==> config.mk <==
export PLATFORM = ihp-sg13g2
export DESIGN_NAME = pe_sys_drain
export DESIGN_NICKNAME = d
export VERILOG_FILES = /design/src/rtl/pe_pkg.sv /design/src/rtl/pe_drain_row_fifo.sv /design/src/rtl/pe_sys_drain.sv
export SDC_FILE = /design/constraint.sdc
export NUM_CORES = 2
export LEC_CHECK = 0
export ABC_CLOCK_PERIOD_IN_PS = 2700
export BUFFER_PORTS_ARGS = -buffer_cell sg13g2_buf_2
export CORE_MARGIN = 24
export CORE_UTILIZATION = 51
export DETAILED_ROUTE_END_ITERATION = 6
export MAX_ROUTING_LAYER = Metal4
export PLACE_DENSITY = 0.79
export REMOVE_ABC_BUFFERS = 1
export SETUP_SLACK_MARGIN = 0.02
export SYNTH_ARGS = -nofsm -noshare
export SYNTH_HDL_FRONTEND = slang
export SYNTH_SLANG_ARGS = --single-unit
==> constraint.sdc <==
create_clock -name clk -period 2.7 [get_ports clk]
set_input_delay 0.27 -clock clk [delete_from_list [all_inputs] [get_ports clk]]
set_output_delay 0.27 -clock clk [all_outputs]
set_load 0.02 [all_outputs]
==> src/rtl/pe_pkg.sv <==
// Shared defaults, derived beat count and drain FSM state type for the PE column drain path.
package pe_pkg;
  localparam int PE_COLS      = 16;
  localparam int PE_IN_WIDTH  = 48;
  localparam int PE_OUT_WIDTH = 32;
  localparam int PE_LANES     = 4;
  localparam int PE_DEPTH     = 4;
  localparam int BEATS        = PE_COLS / PE_LANES;

  typedef enum logic {
    IDLE = 1'b0,
    SEND = 1'b1
  } drain_state_e;

  function automatic int beats_of(input int cols, input int lanes);
    return cols / lanes;
  endfunction

  function automatic int clog2_min1(input int n);
    return (n > 1) ? $clog2(n) : 1;
  endfunction
endpackage

==> src/rtl/pe_drain_row_fifo.sv <==
// Register FIFO of whole array rows; a push into a full FIFO is accepted when the head pops the same cycle.
module pe_drain_row_fifo import pe_pkg::*; #(
  parameter int WIDTH = PE_COLS * PE_IN_WIDTH,
  parameter int DEPTH = PE_DEPTH
) (
  input  logic                     clk,
  input  logic                     rst,
  input  logic                     push_i,
  input  logic                     pop_i,
  input  logic [WIDTH-1:0]         wdata_i,
  output logic [WIDTH-1:0]         head_o,
  output logic [WIDTH-1:0]         next_o,
  output logic                     full_o,
  output logic                     empty_o,
  output logic                     accept_o,
  output logic [$clog2(DEPTH):0]   count_o
);
  localparam int PTR_W = $clog2(DEPTH);
  localparam int CNT_W = $clog2(DEPTH) + 1;

  logic [WIDTH-1:0] mem [DEPTH];
  logic [PTR_W-1:0] wr_ptr_q, wr_ptr_d, rd_ptr_q, rd_ptr_d;
  logic [CNT_W-1:0] count_q, count_d;

  assign full_o   = (count_q == CNT_W'(DEPTH));
  assign empty_o  = (count_q == '0);
  assign accept_o = push_i & (~full_o | pop_i);
  assign head_o   = mem[rd_ptr_q];
  assign next_o   = mem[rd_ptr_q + PTR_W'(1)];
  assign count_o  = count_q;

  always_comb begin
    wr_ptr_d = wr_ptr_q + PTR_W'(accept_o);
    rd_ptr_d = rd_ptr_q + PTR_W'(pop_i);
    count_d  = count_q + CNT_W'(accept_o) - CNT_W'(pop_i);
  end

  always_ff @(posedge clk or posedge rst) begin
    if (rst) begin
      wr_ptr_q <= '0;
      rd_ptr_q <= '0;
      count_q  <= '0;
    end else begin
      wr_ptr_q <= wr_ptr_d;
      rd_ptr_q <= rd_ptr_d;
      count_q  <= count_d;
    end
  end

  // Row storage carries data only; validity lives in the pointers and count.
  always_ff @(posedge clk) begin
    if (accept_o) mem[wr_ptr_q] <= wdata_i;
  end
endmodule

==> src/rtl/pe_sys_drain.sv <==
// Captures PE array rows into a row FIFO and serialises them as LANES-wide beats on a valid/ready stream.
// Define PE_DRAIN_SAT_EN to signed-saturate each word to OUT_WIDTH instead of truncating.
module pe_sys_drain import pe_pkg::*; #(
  parameter int COLS      = PE_COLS,
  parameter int IN_WIDTH  = PE_IN_WIDTH,
  parameter int OUT_WIDTH = PE_OUT_WIDTH,
  parameter int LANES     = PE_LANES,
  parameter int DEPTH     = PE_DEPTH
) (
  input  logic                         clk,
  input  logic                         rst,
  input  logic [COLS*IN_WIDTH-1:0]     bottom_in,
  input  logic                         capture_in,
  output logic [LANES*OUT_WIDTH-1:0]   out_data,
  output logic                         out_valid,
  input  logic                         out_ready,
  output logic                         out_last,
  output logic                         ovf_out,
  input  logic                         ovf_clr_in,
  output logic [$clog2(DEPTH):0]       rows_pending
);
  localparam int NB     = beats_of(COLS, LANES);
  localparam int BEAT_W = clog2_min1(NB);
  localparam int CNT_W  = $clog2(DEPTH) + 1;
  localparam int ROW_W  = COLS * IN_WIDTH;
  localparam int IDX_W  = $clog2(ROW_W);

  function automatic logic [OUT_WIDTH-1:0] narrow(input logic signed [IN_WIDTH-1:0] v);
`ifdef PE_DRAIN_SAT_EN
    logic signed [IN_WIDTH-1:0] maxv;
    logic signed [IN_WIDTH-1:0] minv;
    maxv = {{(IN_WIDTH-OUT_WIDTH+1){1'b0}}, {(OUT_WIDTH-1){1'b1}}};
    minv = {{(IN_WIDTH-OUT_WIDTH+1){1'b1}}, {(OUT_WIDTH-1){1'b0}}};
    if (v > maxv)      narrow = maxv[OUT_WIDTH-1:0];
    else if (v < minv) narrow = minv[OUT_WIDTH-1:0];
    else               narrow = v[OUT_WIDTH-1:0];
`else
    narrow = OUT_WIDTH'(v);
`endif
  endfunction

  logic [ROW_W-1:0]           head_row, next_row, nxt_head_row;
  logic [CNT_W-1:0]           fifo_cnt, cnt_after;
  logic                       fifo_full, fifo_empty, accept, fire, pop;
  drain_state_e               state_q, state_d;
  logic [BEAT_W-1:0]          beat_q, beat_d;
  logic [LANES*OUT_WIDTH-1:0] data_q, data_d;
  logic                       last_q, last_d, ovf_q, ovf_d;

  pe_drain_row_fifo #(.WIDTH(ROW_W), .DEPTH(DEPTH)) u_fifo (
    .clk      (clk),
    .rst      (rst),
    .push_i   (capture_in),
    .pop_i    (pop),
    .wdata_i  (bottom_in),
    .head_o   (head_row),
    .next_o   (next_row),
    .full_o   (fifo_full),
    .empty_o  (fifo_empty),
    .accept_o (accept),
    .count_o  (fifo_cnt)
  );

  assign fire      = (state_q == SEND) & out_ready;
  assign pop       = fire & (beat_q == BEAT_W'(NB-1)) & ~fifo_empty;
  assign cnt_after = fifo_cnt + CNT_W'(accept) - CNT_W'(pop);

  always_comb begin
    state_d = state_q;
    beat_d  = beat_q;
    case (state_q)
      IDLE: if (cnt_after != '0) state_d = SEND;
      SEND: begin
        if (fire) begin
          if (beat_q == BEAT_W'(NB-1)) begin
            beat_d = '0;
            if (cnt_after == '0) state_d = IDLE;
          end else begin
            beat_d = beat_q + BEAT_W'(1);
          end
        end
      end
      default: state_d = IDLE;
    endcase
  end

  // The output register is loaded from the head row as it will be after this cycle's push/pop,
  // bypassing bottom_in when the incoming row becomes the head.
  always_comb begin
    logic signed [IN_WIDTH-1:0] word;
    word = '0;
    if (cnt_after != '0 && (fifo_cnt - CNT_W'(pop)) == '0) nxt_head_row = bottom_in;
    else if (pop)                                          nxt_head_row = next_row;
    else                                                   nxt_head_row = head_row;
    data_d = '0;
    last_d = 1'b0;
    if (state_d == SEND) begin
      for (int l = 0; l < LANES; l++) begin
        word = nxt_head_row[IDX_W'((int'(beat_d) * LANES + l) * IN_WIDTH) +: IN_WIDTH];
        data_d[l*OUT_WIDTH +: OUT_WIDTH] = narrow(word);
      end
      last_d = (beat_d == BEAT_W'(NB-1));
    end
  end

  always_comb begin
    ovf_d = ovf_q;
    if (capture_in & fifo_full & ~pop) ovf_d = 1'b1;
    else if (ovf_clr_in)               ovf_d = 1'b0;
  end

  always_ff @(posedge clk or posedge rst) begin
    if (rst) begin
      state_q <= IDLE;
      beat_q  <= '0;
      data_q  <= '0;
      last_q  <= 1'b0;
      ovf_q   <= 1'b0;
    end else begin
      state_q <= state_d;
      beat_q  <= beat_d;
      data_q  <= data_d;
      last_q  <= last_d;
      ovf_q   <= ovf_d;
    end
  end

  assign out_valid    = (state_q == SEND);
  assign out_data     = data_q;
  assign out_last     = last_q;
  assign ovf_out      = ovf_q;
  assign rows_pending = fifo_cnt;
endmodule

## After elaboration in Yosys (flattened, before gate mapping)

Memories as Yosys holds them, arrays and structs flattened.
Cells that the tools add are included.

- Bits in registers: 140
- Bits in read-only memories: 0
- Latch bits: 0
- Word-level logic and storage cells: 63
- Memories: 1
- Bits in writable memories: 3,072

Memories:

| name | depth | width | rd ports | clocked after Yosys merged registers in | wr ports | RTL line | RTL |
|---|---|---|---|---|---|---|---|
| u_fifo.mem | 4 | 768 | 2 | 0 | 1 | pe_drain_row_fifo.sv:21 | `logic [WIDTH-1:0] mem [DEPTH];` |

- $mul: 4
- Equality and inequality tests: 3
- Order comparisons: 0
- Mux-type cells: 16
- Bitwise gates (word level): 11
- Reduce and logical (&&, ||, !) cells: 6
- Add/sub/neg operators: 10
- Divide/modulo/power cells: 0
- Shift-type cells: 4

Operators by type and width:

| kind | number |
|---|---|
| $shiftx 768x10->32 | 4 |
| $mux 768 | 2 |
| $mux 128 | 1 |
| $mul 5x2->6 const B | 3 |
| $add 4x2->5 const B | 2 |
| $logic_not 3->1 | 3 |
| $mux 1 | 9 |
| $and 1x1->1 | 6 |
| $mux 2 | 3 |
| $sub 3x1->3 | 2 |
| $add 4x1->5 const B | 1 |
| $add 2x1->2 | 2 |
| $add 2x1->2 const B | 2 |
| $eq 2x2->1 const B | 2 |
| $mul 2x2->4 const B | 1 |
| $not 1->1 | 4 |
| $add 3x1->3 | 1 |
| $eq 3x3->1 const B | 1 |
| $reduce_bool 3->1 | 1 |
| $pmux 1 s2 | 1 |
| $reduce_bool 2->1 | 1 |
| $logic_and 1x1->1 | 1 |
| $or 1x1->1 | 1 |

## Logic depth before layout (Yosys ltp)

- Word-level depth: 13
- Depth in mapped cells: 12
- Mapped depth without buffers: 7

## By module

From an unflattened synthesis, not the netlist that was laid out.

- Cell total of the unflattened synthesis: 11,400
- Area total of the unflattened synthesis: 320,466.4 µm²

Modules (own cells, without submodules):

| module | instances | cells each | seq. area each (µm²) | area an instance (µm²) |
|---|---|---|---|---|
| pe_drain_row_fifo | 1 | 9,216 | 150,836.5 | 289,806.9 |
| pe_sys_drain | 1 | 2,184 | 6,515.5 | 30,659.5 |

## Least setup slack after synthesis

Ideal clock, no wire load.

- Path type: flip-flop to flip-flop
- Start: register state_q (netlist: out_valid)
- End: register data_q[52] (netlist: out_data[52])
- Stages on the path, launching flop included: 12
- Data required time: 2,562 ps
- Path buffers: 5
- Data arrival time: 1,315 ps
- Slack: 1,247 ps
- Clock period less this slack: 1,453 ps
- Library setup time: 138 ps
- Cell sequence: dfrbpq_1 buf_8 and3_2 buf_8 xnor2_1 inv_2 buf_8 nor3_2 buf_8 buf_16 a22oi_1 a221oi_1

- Longest elaborated chain between the ends: 13
- Elaborated cells on any way between the ends: 26
- Those cells by class: add/sub (4); mul (1); shift (1); mux (10); bitwise (6); reduce/logical (4)

RTL lines:

| what | RTL line | RTL |
|---|---|---|
| from (decl) | pe_sys_drain.sv:45 | `drain_state_e state_q, state_d;` |
| from (signal assigned) | pe_sys_drain.sv:120 | `state_q <= state_d;` |
| parallel branches: the longest is 12 deep, another holds $mul 5x2->6 | - |  |
| $mux 128 (*) | pe_sys_drain.sv:97 | `if (state_d == SEND) begin` |
| via data_d[52] | pe_sys_drain.sv:47 | `logic [LANES*OUT_WIDTH-1:0] data_q, data_d;` |
| to (signal assigned) | pe_sys_drain.sv:122 | `data_q <= data_d;` |
| to (decl) | pe_sys_drain.sv:47 |  |

Mark *: on every way through the listed nets, which the timed path passes.
A chain may end at the register's enable or synchronous reset.

## Worst setup path after layout

- Start: register state_q (netlist: out_valid)
- End: register data_q[94] (netlist: out_data[94])

- Longest elaborated chain between the ends: 13
- Elaborated cells on any way between the ends: 26
- Those cells by class: add/sub (4); mul (1); shift (1); mux (10); bitwise (6); reduce/logical (4)

RTL lines:

| what | RTL line |
|---|---|
| parallel branches: the longest is 12 deep, another holds $mul 5x2->6 | - |
| $mux 128 (*) | pe_sys_drain.sv:97 |
| via data_d[94] | pe_sys_drain.sv:47 |

Marks and branches as above.

==> summary.txt <==
Outcome - complete, but fails checks
Failing checks - fanout limit
Starting density of the core - 51.4%
Layout Nets - 8,955
Global placement routability congestion - 0.663
DR WL Metal3 - 143 mm
GR Overflow Total - 0
Leak pwr - 8430 nW
Worst-Skew Late Latency - 440 ps
First-pass GRT wire length - 469 mm
Avg WL per Cell - 39.0 um
Clock Skews - 13.8 ps
WL final - 319 mm
Startpoint types - flop
Share of layout cells above drive strength 1 - 12.9%
Routed length on Metal2 - 165 mm
Layout Cells excl Fill - 8,191
Worst EP required - 2950 ps
Overall Global Routing Usage - 16.0%
Fillers - 12,800
Final Cycle Share - 88.4%
Largest stage delay, worst path - 270 ps
Pwr Density - 634 mW/mm2
Post-route DRC - 0
Tapcells - 0
Synth Warn # - 1
Rows - 141
Num Clock Sinks - 1,548
Crit-path cells - buf_1, nand4_1, buf_1, buf_1, nand2_1, nand2_1, buf_8, buf_8, buf_2, buf_1, nand2_1, a221oi_1, nor3_1
Top cells by area, synth - dfrbpq_1 (52%), mux2_1 (20%), mux4_1 (14%), buf_8 (3.6%), buf_1 (1.9%)
Final core occ - 61.4%
CP most frequent cell - buf_1
Ports - 907
Final slew viol count - 0
Die H - 585 um
Slowest cell on crit path - buf_1
Die Area - 0.342 mm2
# setup viols final - 0
Setup ws final - 314 ps
Endpoint class of the critical path - flop
Routed wl Metal4 - 10.3 mm
MaxCap Viol Count - 0
Via count - 53,200
Htree depth - 5
PortBufs - 490
Unique masters post-synth - 38
Post-synth top area share - 51.6%
Vias in the first global route - 57,000
Post-synthesis sequential area ratio - 51.6%
Worst vdd ir - 31.6 mV
WS Path Type - flop to flop
Placed Cells - 7,581
Final ANT Viol Nets - 0
Cts bufs inserted - 243
CTS tree - done
HP Class - primary input to flop
Yosys reg bits - 1,548
Hpwl dp - 240 mm
Syn Inst Count - 5,645
DR vias/cell - 6.50
Max Clk Rate - 0.419 GHz
Pre-CTS WS - 133 ps
Die width - 585 um
Initial DRC Count - 2,734
CP max FO - 8
Drt first pass iters - 7
Initial antenna violation count - 11
Syn_area_per_cell - 26.0 um2
Fin. Hold Viols - 0
Clock Pin Slew Worst Setup and Hold Paths - 30 ps
Layout area overhead - 19.5%
Syn Std Cell Area - 0.147 mm2
RSZ-0062 raised after global routing - no
Worst rel slew slack - 75.8%
Cts repair resizes - 0
Floorplan core area - 0.286 mm2
Critical Path AT - 2630 ps
Clk root buf - buf_16
Post-route setup TNS - 0 ps
Yosys top cell by area - dfrbpq_1
Largest net degree at the start of global routing - 17
Minimum clock period - 2390 ps
Clk buf depth - 4
Worst slew pin tran - 607 ps
Max-fanout violation count - 2
## critical path, delay by kind of cell (launching register included)
family                 cells  cell delay (ps)
buffers and inverters      7             1090
AO/OA/AOI/OAI              1               50
flip-flops                 1              230
AND/OR/NAND/NOR            5              800
## placed cells by master (no fill, tap or decap), drive strengths merged
master	n
nand2	199
antennanp	8
nand2b	33
a21oi	67
mux4	528
nor3	52
tiehi	1408
or3	5
mux2	1601
and3	18
dfrbpq	1548
nor2	50
a221oi	173
nor2b	1
xnor2	7
nand3	60
o21ai	185
inv	51
nand3b	4
nor4	14
nand4	6
buf	1611
a21o	15
or2	21
and4	2
a22oi	150
dlygate4sd3	353
and2	21
## timing repair
action,CTS,global route
setup buffers,0,3
hold buffers,353,0
endpoints found under the setup margin,0,1
endpoints found under the hold margin,1432,0
## power breakdown
part | total (mW) | internal, mW | switching [mW]
registers | 52.1 | 47.1 | 4.99
clock network | 20.2 | 13.2 | 7.01
logic | 39.0 | 22.7 | 16.4
## Yosys cell counts
cell type,number
a21o_1,15
nor2_2,5
o21ai_1,185
a221oi_1,173
buf_1,382
a21oi_1,66
dfrbpq_1,1548
buf_2,121
or3_1,5
nand4_1,6
nor3_1,49
nand2_1,197
nor4_2,5
and3_1,17
nand2b_1,33
mux4_1,528
buf_8,224
nor4_1,9
inv_8,1
xnor2_1,7
nand3_1,60
nor2b_1,1
and2_1,21
nand3b_1,4
and4_1,2
mux2_1,1601
buf_16,2
a22oi_1,150
inv_1,47
inv_2,2
nand2_2,2
or2_1,21
tiehi,1
a21oi_2,1
and3_2,1
nor3_2,3
nor2_1,45
buf_4,105
## flip-flops by register name, indices dropped and copies added (netlist names)
| register | flops |
|---|---|
| u_fifo.rd_ptr_q | 2 |
| u_fifo.wr_ptr_q | 2 |
| u_fifo.mem | 1408 |
| u_fifo.count_o | 3 |
| out_valid | 1 |
| beat_q | 2 |
| out_last | 1 |
| ovf_out | 1 |
| out_data | 128 |
## final timing paths
kind	startpoint	end	slack, ps	cells after the start
min	capture_in	u_fifo.count_o[2]	210	4
min reg2reg	u_fifo.mem[3][294]	u_fifo.mem[3][294]	280	2
max	out_valid	out_data[94]	310	13
min in group asynchronous	rst	out_data[121]	250	2
max in group asynchronous	rst	out_data[6]	1710	5
max reg2reg	out_valid	out_data[94]	310	13
## cells by family (layout without fill, tap and decap cells)
logic type      Yosys count  after routing  share of synthesized area [%]
compound gates          590            590                           4.50
xor+xnor                  7              7                         0.0691
buf+inv                 884           2015                           7.52
flops                  1548           1548                           51.6
mux                    2129           2129                           33.4
other cells               1           1416                        0.00494
simple gates            486            486                           2.86
## routing by layer
metal	part of all wire, %	global-route usage, %
Metal2	52	28.0
Metal3	45	19.0
Metal4	3.2	0.317
Metal5	0	-
## stage by stage
stage	instance area, um2	power [mW]	hold WS [ps]
final	176000	111	214
after global routing	176000	116	108
after CTS	176000	111	68.6
after detailed placement	159000	90.4	278
after global placement	159000	89.1	272
after floorplan	146000	87.1	262
## layout make-up
type                            count  area [um2]  share of cell area, %
Inverter                           50         288                  0.164
Timing Repair Buffer             1719       18100                   10.3
Antenna cell                        8        43.5                 0.0248
Tie cell                         1408       10200                   5.82
Clock buffer                      245       11100                   6.33
Multi-Input combinational cell   3212       60100                   34.2
Sequential cell                  1548       75800                   43.2
Clock inverter                      1        10.9                0.00620
Note: power is estimated with default switching activity, not from simulation.
